`config.mk`:
```
export PLATFORM = asap7
export DESIGN_NAME = reg_file_sb
export DESIGN_NICKNAME = d
export VERILOG_FILES = /design/src/rtl/reg_file_sb.sv
export SDC_FILE = /design/constraint.sdc
export NUM_CORES = 1
export LEC_CHECK = 0
export ABC_AREA = 1
export CAP_MARGIN = 25
export CORE_MARGIN = 2
export CORE_UTILIZATION = 40
export CORNER = WC
export CTS_CLUSTER_SIZE = 28
export DETAILED_ROUTE_END_ITERATION = 16
export DONT_BUFFER_PORTS = 1
export SLEW_MARGIN = 20
export SYNTH_ARGS = -nofsm -noshare
export SYNTH_HDL_FRONTEND = slang
export SYNTH_SLANG_ARGS = --single-unit
export TNS_END_PERCENT = 10
```
`constraint.sdc`:
```
# times in ps, capacitances in fF
create_clock -name CLOCK -period 1797 [get_ports CLOCK]
set_clock_uncertainty 5 [all_clocks]
set_input_delay 359.4 -clock CLOCK [delete_from_list [all_inputs] [get_ports CLOCK]]
set_output_delay 359.4 -clock CLOCK [all_outputs]
set_load 1 [all_outputs]
```
`src/rtl/reg_file_sb.sv`:
```
// Register file with a per-register pending (scoreboard) bit, a dedicated R0 write port and synchronous reads.
// Optional same-edge write-to-read bypass is enabled by defining REGF_BYPASS_EN.
module reg_file_sb #(
  parameter int DATA_W = 16,
  parameter int ADDR_W = 4
) (
  input  logic              CLOCK,
  input  logic              in_rst,
  input  logic [ADDR_W-1:0] in_op1_addr,
  input  logic [ADDR_W-1:0] in_op2_addr,
  input  logic [1:0]        in_cntrl_regwrite,
  input  logic [ADDR_W-1:0] in_wr_addr,
  input  logic [DATA_W-1:0] in_data,
  input  logic [DATA_W-1:0] in_r0,
  input  logic              in_issue_valid,
  input  logic [ADDR_W-1:0] in_issue_addr,
  input  logic              in_issue_r0,
  output logic [DATA_W-1:0] out_op1_data,
  output logic [DATA_W-1:0] out_op2_data,
  output logic              out_op1_busy,
  output logic              out_op2_busy,
  output logic              out_stall,
  output logic [ADDR_W:0]   out_pending_cnt
);

  localparam int DEPTH = 2 ** ADDR_W;

  logic [DATA_W-1:0] regs     [DEPTH];
  logic [DATA_W-1:0] reg_next [DEPTH];
  logic [DEPTH-1:0]  pending;
  logic [DEPTH-1:0]  pending_next;
  logic [DEPTH-1:0]  written;
  logic [DEPTH-1:0]  issued;
  logic [ADDR_W:0]   cnt_next;

  // R0 port is applied after the general port so it wins a collision on register 0.
  always_comb begin
    for (int i = 0; i < DEPTH; i++) begin
      reg_next[i] = regs[i];
      written[i]  = 1'b0;
      issued[i]   = 1'b0;
      if (in_cntrl_regwrite[0] && in_wr_addr == ADDR_W'(i)) begin
        reg_next[i] = in_data;
        written[i]  = 1'b1;
      end
      if (in_cntrl_regwrite[1] && i == 0) begin
        reg_next[i] = in_r0;
        written[i]  = 1'b1;
      end
      if (in_issue_valid && in_issue_addr == ADDR_W'(i)) issued[i] = 1'b1;
      if (in_issue_r0 && i == 0) issued[i] = 1'b1;
    end
    // A new issue wins over a retiring write to the same register.
    pending_next = issued | (pending & ~written);
    cnt_next = '0;
    for (int i = 0; i < DEPTH; i++) begin
      cnt_next = cnt_next + {{ADDR_W{1'b0}}, pending_next[i]};
    end
  end

`ifdef REGF_BYPASS_EN
  logic [DEPTH-1:0] clearing;

  always_comb begin
    clearing     = written & ~issued;
    out_op1_busy = pending[in_op1_addr] & ~clearing[in_op1_addr];
    out_op2_busy = pending[in_op2_addr] & ~clearing[in_op2_addr];
  end
`else
  always_comb begin
    out_op1_busy = pending[in_op1_addr];
    out_op2_busy = pending[in_op2_addr];
  end
`endif

  assign out_stall = (out_op1_busy | out_op2_busy) & ~in_rst;

  always_ff @(posedge CLOCK or posedge in_rst) begin
    if (in_rst) begin
      for (int i = 0; i < DEPTH; i++) regs[i] <= '0;
      pending         <= '0;
      out_pending_cnt <= '0;
      out_op1_data    <= '0;
      out_op2_data    <= '0;
    end else begin
      for (int i = 0; i < DEPTH; i++) regs[i] <= reg_next[i];
      pending         <= pending_next;
      out_pending_cnt <= cnt_next;
`ifdef REGF_BYPASS_EN
      out_op1_data    <= reg_next[in_op1_addr];
      out_op2_data    <= reg_next[in_op2_addr];
`else
      out_op1_data    <= regs[in_op1_addr];
      out_op2_data    <= regs[in_op2_addr];
`endif
    end
  end

endmodule

```
==> impl_metrics.py, run 1 <==
metrics = {
    "route": {
        "via_per_inst": 8.11,
        "remaining_drc_errors": 0,
        "routed_wl_um": 7490,
        "dr_total_vias": 19900,
        "avgRoutedWirePerCell_um": 3.05,
        "drtIter0Drc": 521,
        "wl_m3_um": 3560,
        "final_antenna_net_count": 0,
        "wl_m4_um": 957,
        "first_pass_iters": 4,
        "wl_m2_um": 2710,
    },
    "place": {
        "hpwl_um": 4710,
        "pre_cts_ws_ps": 500,
        "placed_area_um2": 281,
        "portBuffers": 0,
        "gp_congestion": 0.597,
        "place_inst": 2419,
    },
    "timing": {
        "whs_ps": 82.3,
        "timing.final.crit_period_ps": 1166,
        "final-hold-violation-count": 0,
        "slew-limit-headroom_pct": 23.5,
        "tightest_slew_ps": 245,
        "setup_slack_ps": 631,
        "setup-tns-final_ps": 0,
        "finalSetupViolCount": 0,
        "rsz0062_at_grt": "no",
        "period_share_pct": 64.9,
        "drv_slew": 0,
        "fmax_mhz": 857,
    },
    "final_layout": {
        "nets": 2272,
        "antennaDiodeCount": 0,
        "area_growth_pct": 6.60,
        "drive_gt1_share_pct": 11.6,
        "design_area_um2": 291,
        "final_util_pct": 43.1,
        "instances_no_fill": 2460,
    },
    "yosys": {
        "syn_area_per_cell_um2": 0.135,
        "syn_inst": 2029,
        "yosys.cell_types.count": 34,
        "ys_seq_elements": 309,
        "syn_area_um2": 273,
        "yosysWarnings": 1,
        "yosysSeqAreaShare_pct": 42.9,
    },
    "clocking": {
        "cts-root-buf": "BUFx8",
        "clock_sinks": 309,
        "cts_buffers": 20,
        "cts_tree": "built",
        "clock_latency_ps": 132,
        "cts_setup_buffers": 0,
        "h-tree-depth": 1,
        "path_clk_slew_ps": 22,
        "clk_path_buf_depth": 3,
        "cts_hold_buf": 0,
        "cts_resized": 0,
    },
    "floorplanning": {
        "start_util_pct": 40.5,
        "die_area_um2": 907,
        "die_w_um": 30.1,
        "core_area_um2": 675,
        "rows": 96,
        "ios": 94,
        "die_y_um": 30.1,
    },
    "outcome": {
        "status": "finished clean",
    },
    "power_and_ir_drop": {
        "p_leak_nw": 2420,
        "vdd_drop_max_mv": 0.788,
        "total_power_mw": 0.541,
        "p_per_area_nw_per_um2": 1860,
    },
    "run": {
        "cap_violations": 0,
    },
    "critical_path": {
        "start_kind": "primary input",
        "required_ps": 1886,
        "path_max_fanout": 16,
        "worst-setup-path-type": "in2reg",
        "end_kind": "flip-flop",
        "crit_arrival_ps": 1255,
    },
    "grt": {
        "grt_pass1_wl_um": 10900,
        "grt_max_degree": 140,
        "grt_pass1_vias": 17500,
        "grt-ovfl-total": 0,
        "grt_use_total_pct": 9.61,
    },
    "worst_hold_path": {
        "hold_path.class": "reg2reg",
    },
}
==> final cells by class <==
| cell class | count | area, um^2 |
|---|---|---|
| Clock buffer | 28 | 7.44 |
| Tap cell | 241 | 7.03 |
| Clock inverter | 5 | 0.496 |
| Tie cell | 309 | 13.5 |
| Multi-Input combinational cell | 1427 | 136 |
| Fill cell | 3321 | 384 |
| Timing Repair Buffer | 39 | 4.96 |
| Sequential cell | 309 | 117 |
| Inverter | 102 | 4.78 |
==> critical path, stage by stage <==
cell	delay [ps]
INVx2	14
OR3x2	79
NOR2x2	77
INVx1	27
AO32x1	62
FAx1	98
INVx1	27
FAx1	76
INVx1	30
FAx1	65
INVx1	28
FAx1	127
AOI21x1	57
FAx1	42
INVx1	29
XOR2x2	54
==> cells in the final DEF (no fill, tap or decap), drive strengths merged <==
master     instances
AND2              38
AND3              26
AO21             685
NOR2             228
AO32              13
INV              107
DFFASRHQN        309
AOI21             90
OR4                1
OAI21             72
AO31               7
OR3               10
OR2                1
OAI22              7
BUF               67
NAND2            119
OA22               2
AOI22              2
FA                10
XOR2               4
NAND3              3
XNOR2              1
TIEHI            309
OA21             108
==> worst paths after layout <==
kind	startpoint	endpoint	slack, ps	depth (start not counted)
min in group asynchronous	in_rst	regs[142]	202	1
max in group asynchronous	in_rst	out_op1_data[8]	1183	6
worst min register to register	regs[255]	regs[255]	82	1
worst max register to register	pending[1]	out_pending_cnt[2]	933	13
worst max-delay path	in_wr_addr[0]	out_pending_cnt[2]	631	16
worst min-delay path	regs[255]	regs[255]	82	1
==> cells by family (layout without fill, tap and decap cells) <==
| group | count (synthesis) | count (layout) | share of synthesized area, % |
|---|---|---|---|
| other cells | 1 | 309 | 0.0160 |
| simple gates | 426 | 426 | 14.0 |
| compound gates | 986 | 986 | 34.7 |
| buf+inv | 292 | 174 | 7.38 |
| flops | 309 | 309 | 42.9 |
| fa+ha+maj | 10 | 10 | 0.748 |
| xor+xnor | 5 | 5 | 0.294 |
==> cells in the mapped netlist <==
library cell | n | area, um^2
AO21x1 | 685 | 59.9
DFFASRHQNx1 | 309 | 117
NOR2x1 | 219 | 19.2
BUFx2 | 143 | 10.4
NAND2x1 | 118 | 10.3
OA21x2 | 108 | 11.0
INVx1 | 96 | 4.20
AOI21x1 | 90 | 10.5
OAI21x1 | 72 | 8.40
AND2x2 | 38 | 3.32
BUFx3 | 28 | 2.45
AND3x1 | 26 | 2.27
AO32x1 | 13 | 1.52
BUFx6f | 10 | 1.46
FAx1 | 10 | 2.04
NOR2x2 | 9 | 1.31
OR3x1 | 8 | 0.700
AO31x2 | 7 | 1.63
OAI22x1 | 7 | 1.02
BUFx4f | 6 | 0.700
INVx2 | 6 | 0.350
XOR2x2 | 4 | 0.642
NAND3x1 | 3 | 0.481
AOI22x1 | 2 | 0.292
OA22x2 | 2 | 0.292
OR3x2 | 2 | 0.204
BUFx10 | 1 | 0.204
BUFx12f | 1 | 0.262
BUFx4 | 1 | 0.102
NAND2x2 | 1 | 0.146
OR2x6 | 1 | 0.175
OR4x1 | 1 | 0.102
TIEHIx1 | 1 | 0.0437
XNOR2x2 | 1 | 0.160
==> per-layer routing <==
metal / GRT usage [%] / part of all wire (%)
M4: 3.14 / 13
M7: 0 / 0
M2: 22.9 / 36
M6: 0 / 0
M5: 2.06 / 3.5
M3: 19.0 / 48
==> registers in the layout, indices dropped and copies added (netlist names) <==
signal,flops
regs,256
out_op1_data,16
out_op2_data,16
pending,16
out_pending_cnt,5
==> power by group <==
group,internal [mW],switching (mW),leakage (nW),total [mW]
logic,0.0952,0.0909,1480,0.188
registers,0.192,0.0327,775,0.226
clock network,0.0690,0.0585,168,0.128
No activity file was read; power rests on OpenSTA's default activity.
==> run 2: changes to the inputs <==
==> constraint.sdc (replaced) <==
# times in ps, capacitances in fF
create_clock -name CLOCK -period 960 [get_ports CLOCK]
set_clock_uncertainty 5 [all_clocks]
set_input_delay 192 -clock CLOCK [delete_from_list [all_inputs] [get_ports CLOCK]]
set_output_delay 192 -clock CLOCK [all_outputs]
set_load 1 [all_outputs]
==> impl_metrics.py, run 2 (synthesis gave the netlist of run 1 again) <==
metrics = {
    "critical_path": {
        "end_kind": "flip-flop",
        "crit_arrival_ps": 967,
        "start_kind": "primary input",
        "required_ps": 1046,
        "critPathBufInv": 5,
        "crit_top_cell": "FAx1",
        "worst-setup-path-type": "in2reg",
        "slowest_delay_ps": 100,
        "critPathSlowestCell": "FAx1",
        "rrSetupSlack_ps": 142,
        "path_cells": "INVx2, OR3x2, NOR2x2, NOR2x1, AO21x1, FAx1, INVx1, FAx1, INVx1, FAx1, INVx1, FAx1, AOI21x1, FAx1, INVx1, XOR2x2",
        "reg2reg_from": "pending[1]",
        "rr_endpoint": "out_pending_cnt[2]",
        "path_max_fanout": 4,
        "critical_path.top_delay_family": "adder cells",
        "rr_worst_depth": 13,
    },
    "final_layout": {
        "nets": 2288,
        "layout_common_cells": "AO21x1 (685), DFFASRHQNx1 (309), TIEHIx1 (309)",
        "largest_register": "regs",
        "area_growth_pct": 6.27,
        "largest_reg_flops": 256,
        "drive_gt1_share_pct": 12.1,
        "nFillCells": 3392,
        "instances_no_fill": 2474,
        "antennaDiodeCount": 0,
        "final_common_cell": "AO21x1",
    },
    "timing": {
        "drv_slew": 0,
        "finalSetupViolCount": 0,
        "tightest_slew_ps": 244,
        "period_share_pct": 91.8,
        "final-hold-violation-count": 0,
        "whs_ps": 60.6,
        "fmax_mhz": 1130,
        "rsz0062_at_grt": "no",
        "timing.final.crit_period_ps": 881,
        "slew-limit-headroom_pct": 23.7,
        "setup-tns-final_ps": 0,
    },
    "place": {
        "place_inst": 2441,
        "hpwl_um": 4620,
        "portBuffers": 0,
        "gp_congestion": 0.573,
    },
    "clocking": {
        "cts-root-buf": "BUFx8",
        "cts_hold_buf": 0,
        "h-tree-depth": 1,
        "clock_sinks": 309,
        "clk_path_buf_depth": 3,
        "cts_setup_buffers": 0,
        "cts_tree": "built",
        "cts_resized": 0,
        "cts_buffers": 19,
        "clock_latency_ps": 129,
        "path_clk_slew_ps": 22,
    },
    "run": {
        "cap_violations": 0,
    },
    "grt": {
        "grtUsagem4_pct": 2.53,
        "grt_use_total_pct": 9.75,
        "m3_usage_pct": 20.1,
        "grt-ovfl-total": 0,
        "use_m2_pct": 23.5,
        "grt_pass1_wl_um": 11000,
        "grt_pass1_vias": 17600,
        "grt_max_degree": 140,
        "busiest_layer": "M2",
    },
    "route": {
        "final_antenna_net_count": 0,
        "dr_total_vias": 20200,
        "avgRoutedWirePerCell_um": 3.07,
        "first_pass_iters": 4,
        "remaining_drc_errors": 0,
        "via_per_inst": 8.17,
        "routed_wl_um": 7590,
        "drtIter0Drc": 527,
    },
    "worst_hold_path": {
        "holdPathEnd": "regs[251]",
        "hold_path.class": "in2reg",
        "min_from": "in_r0[11]",
        "holdPathStages": 2,
    },
    "floorplanning": {
        "start_util_pct": 40.5,
        "die_y_um": 30.1,
        "core_area_um2": 675,
        "ios": 94,
        "die_area_um2": 907,
        "die_w_um": 30.1,
        "rows": 96,
    },
    "power_and_ir_drop": {
        "p_leak_nw": 2380,
        "vdd_drop_max_mv": 1.64,
        "total_power_mw": 0.994,
        "p_per_area_nw_per_um2": 3430,
    },
    "outcome": {
        "status": "finished clean",
    },
}
[run 2: changes by cell type in the layout (fill, tap and decap cells not counted), sizes merged]
cell,change
BUF,+16
INV,-2
[run 2: power breakdown]
part / internal [mW] / leakage, nW / switching (mW)
Sequential: 0.360 / 775 / 0.0591
Combinational: 0.184 / 1460 / 0.170
Clock: 0.114 / 145 / 0.104
Total: 0.658 / 2380 / 0.333
[run 2: worst max-delay path by stage]
stage	slack, ps	cells past startpoint	endpoint	from
floorplan	-69	17	out_pending_cnt[2]	in_wr_addr[0]
finish	79	16	out_pending_cnt[2]	in_cntrl_regwrite[0]
detailed placement	-53	16	out_pending_cnt[2]	in_cntrl_regwrite[0]
global route	45	16	out_pending_cnt[2]	in_cntrl_regwrite[0]
global placement	-45	16	out_pending_cnt[2]	in_cntrl_regwrite[0]
CTS	75	16	out_pending_cnt[2]	in_cntrl_regwrite[0]
[run 2: through the flow]
stage / setup slack [ps] / instance area (um^2) / utilization [%]
2_1_floorplan: -69.2 / 286 / -
3_3_place_gp: -44.7 / 282 / 41.9
3_5_place_dp: -52.5 / 282 / 41.9
4_1_cts: 75.1 / 289 / 42.9
5_1_grt: 45.2 / 290 / 43.0
6_report: 78.6 / 290 / 43.0
[run 2: final cells by class]
type                    count  area [um^2]  share of cell area, %
flip-flops and latches    309          117                   40.4
clock inverters             3        0.233                 0.0804
well taps                 241         7.03                   2.42
inverters                 102         4.78                   1.65
clock buffers              27         6.71                   2.31
repair buffers             56         5.04                   1.74
multi-input cells        1427          136                   46.8
tie cells                 309         13.5                   4.66
[run 2: worst reg2reg max path, stage by stage (launching register included)]
cell	delay, ps
DFFASRHQNx1	106
NOR2x1	32
AO21x1	48
FAx1	101
INVx1	31
FAx1	82
INVx1	31
FAx1	74
INVx1	30
FAx1	88
AOI21x1	43
FAx1	39
INVx1	28
XOR2x2	53
[run 2: per-layer routing]
metal | vias to the layer above | wire [um] | part of all wire (%)
M7 | - | 0 | 0
M3 | 1543 | 3710 | 49
M1 | 6933 | - | -
M6 | 0 | 0 | 0
M5 | 0 | 183 | 2.4
M4 | 109 | 942 | 12
M2 | 11600 | 2760 | 36
==> run 3: changes to the inputs <==
--- a/config.mk
+++ b/config.mk
@@ -5,7 +5,6 @@
 export SDC_FILE = /design/constraint.sdc
 export NUM_CORES = 1
 export LEC_CHECK = 0
-export ABC_AREA = 1
 export CAP_MARGIN = 25
 export CORE_MARGIN = 2
 export CORE_UTILIZATION = 40
==> impl_metrics.py, run 3 <==
metrics = {
    "outcome": {
        "status": "finished clean",
    },
    "grt": {
        "grt_pass1_vias": 17800,
        "grt_pass1_wl_um": 11200,
        "grt_max_degree": 177,
        "grt-ovfl-total": 0,
        "grt_use_total_pct": 9.65,
    },
    "place": {
        "pre_cts_ws_ps": -117,
        "hpwl_um": 4850,
        "portBuffers": 0,
        "placed_area_um2": 287,
        "gp_congestion": 0.576,
    },
    "route": {
        "avgRoutedWirePerCell_um": 3.00,
        "dr_total_vias": 20800,
        "via_per_inst": 8.08,
        "drtIter0Drc": 602,
        "final_antenna_net_count": 0,
        "first_pass_iters": 4,
        "routed_wl_um": 7700,
        "remaining_drc_errors": 0,
    },
    "yosys": {
        "syn_area_per_cell_um2": 0.132,
        "yosys.area.top_type": "DFFASRHQNx1",
        "syn_inst": 2108,
        "yosysWarnings": 1,
        "ys_seq_elements": 309,
        "synth.cells.most_frequent": "NAND2x1 (413), DFFASRHQNx1 (309), OA21x2 (274)",
        "syn_area_um2": 279,
        "synth_area_leaders": "DFFASRHQNx1 (42%), NAND2x1 (13%), OA211x2 (11%), OA21x2 (10%), AO21x1 (6.4%)",
        "yosysMostFrequentCell": "NAND2x1",
        "synthArstFlopShare_pct": 100,
        "synth_top_area_share_pct": 42.0,
        "yosys.cell_types.count": 32,
        "synth_flop_cell": "DFFASRHQNx1",
        "yosysSeqAreaShare_pct": 42.0,
    },
    "clocking": {
        "h-tree-depth": 1,
        "cts_hold_buf": 0,
        "clock_latency_ps": 133,
        "clock_sinks": 309,
        "path_clk_slew_ps": 24,
        "clk_path_buf_depth": 3,
        "cts-root-buf": "BUFx8",
        "cts_buffers": 20,
        "cts_tree": "built",
    },
    "power_and_ir_drop": {
        "p_leak_nw": 2550,
        "p_per_area_nw_per_um2": 3460,
        "total_power_mw": 1.03,
        "vdd_drop_max_mv": 1.39,
    },
    "run": {
        "cap_violations": 0,
    },
    "worst_hold_path": {
        "hold_path.class": "in2async",
    },
    "final_layout": {
        "nets": 2374,
        "largest_register": "regs",
        "nFillCells": 3481,
        "design_area_um2": 298,
        "drive_gt1_share_pct": 30.0,
        "final_common_cell": "NAND2x1",
        "layout_common_cells": "NAND2x1 (413), DFFASRHQNx1 (309), TIEHIx1 (309)",
        "regArea_um2": 117,
        "largest_reg_flops": 256,
        "antennaDiodeCount": 0,
        "multi_input_area_um2": 135,
        "area_growth_pct": 6.69,
    },
    "floorplanning": {
        "start_util_pct": 40.4,
        "die_w_um": 30.4,
        "rows": 97,
        "die_area_um2": 925,
        "die_y_um": 30.4,
        "core_area_um2": 690,
        "ios": 94,
    },
    "timing": {
        "tightest_slew_ps": 300,
        "drv_slew": 0,
        "rsz0062_at_grt": "yes",
        "slew-limit-headroom_pct": 6.21,
        "final-hold-violation-count": 0,
        "timing.final.crit_period_ps": 934,
        "fmax_mhz": 1070,
        "setup_slack_ps": 25.8,
        "period_share_pct": 97.3,
        "whs_ps": 31.0,
        "finalSetupViolCount": 0,
    },
    "critical_path": {
        "rrSetupSlack_ps": 58,
        "required_ps": 1048,
        "worst-setup-path-type": "in2reg",
        "path_max_fanout": 5,
        "crit_arrival_ps": 1022,
        "end_kind": "flip-flop",
        "start_kind": "primary input",
    },
}
## run 3: cell count changes after synthesis, sizes merged, moves of 7 or more
cell,delta
AND2,-33
AND3,-20
AO21,-450
AO31,-7
AOI21,-89
INV,+116
NAND2,+294
NOR2,-157
OA21,+166
OA211,+254
OAI21,-72
OAI22,-7
OR2,+12
OR3,+66
## run 3: stage by stage
| step | cells | setup TNS [ps] | util [%] |
|---|---|---|---|
| after CTS | 2557 | 0 | 42.8 |
| after detailed placement | 2521 | -387 | 41.7 |
| final | 2567 | 0 | 43.1 |
| after floorplan | 2416 | -585 | - |
| after global routing | 2567 | -17.2 | 43.1 |
| after global placement | 2521 | -404 | 41.7 |
## run 3: what timing repair did
| action | CTS | global route |
|---|---|---|
| setup buffers | 0 | 6 |
| setup endpoints to repair | 0 | 3 |
| hold endpoints to repair | 0 | 0 |
| resized for setup | 0 | 1 |
## run 3: path summary, 6_finish.rpt
| path | from | endpoint | cells after the start |
|---|---|---|---|
| min in group CLOCK | in_r0[13] | regs[253] | 1 |
| min | in_rst | out_op1_data[7] | 1 |
| max in group asynchronous | in_rst | regs[198] | 3 |
| min reg2reg | regs[63] | regs[63] | 1 |
| max reg2reg | pending[7] | out_pending_cnt[2] | 15 |
| max | in_cntrl_regwrite[0] | out_pending_cnt[2] | 17 |
## run 3: kinds of logic after synthesis
logic type | count (synthesis) | share of synthesized area [%]
AND/OR/NAND/NOR | 586 | 18.4
adder cells (fa/ha/maj) | 12 | 0.826
flip-flops | 309 | 42.0
AO/OA/AOI/OAI | 781 | 29.0
XOR/XNOR | 6 | 0.345
buffers and inverters | 413 | 9.44
other | 1 | 0.0157
## run 3: final cells by class
| class | instances | share of cell area, % |
|---|---|---|
| clock buffer | 27 | 2.39 |
| inverter | 218 | 3.31 |
| clock inverter | 9 | 0.274 |
| tie | 309 | 4.54 |
| multi-input combinational | 1385 | 45.5 |
| timing repair buffer | 67 | 2.24 |
| sequential | 309 | 39.4 |
| tap | 243 | 2.38 |
## run 3: power breakdown
part           switching, mW  internal, mW  total, mW
logic                  0.164         0.214      0.379
registers             0.0506         0.361      0.413
clock network          0.114         0.125      0.239
## run 3: metal layers
metal  global-route usage [%]  wire, um  up-vias
M2                       22.5      2740    12000
M4                       2.78       961      137
M3                       20.1      3830     1492
M7                     0.0659         6        -
M6                          0         1        2
M5                       1.57       164        5
M1                          -         -     7154
## run 3: critical path: stages
cell and delay [ps]:
AND3x1 54, BUFx6f 38, NAND2x1 18, AO32x1 58
FAx1 98, INVx1 27, FAx1 62, INVx1 29
FAx1 65, INVx1 27, FAx1 81, OR3x1 53
OA33x2 65, INVx2 19, FAx1 35, XOR2x2 53
XNOR2x2 43
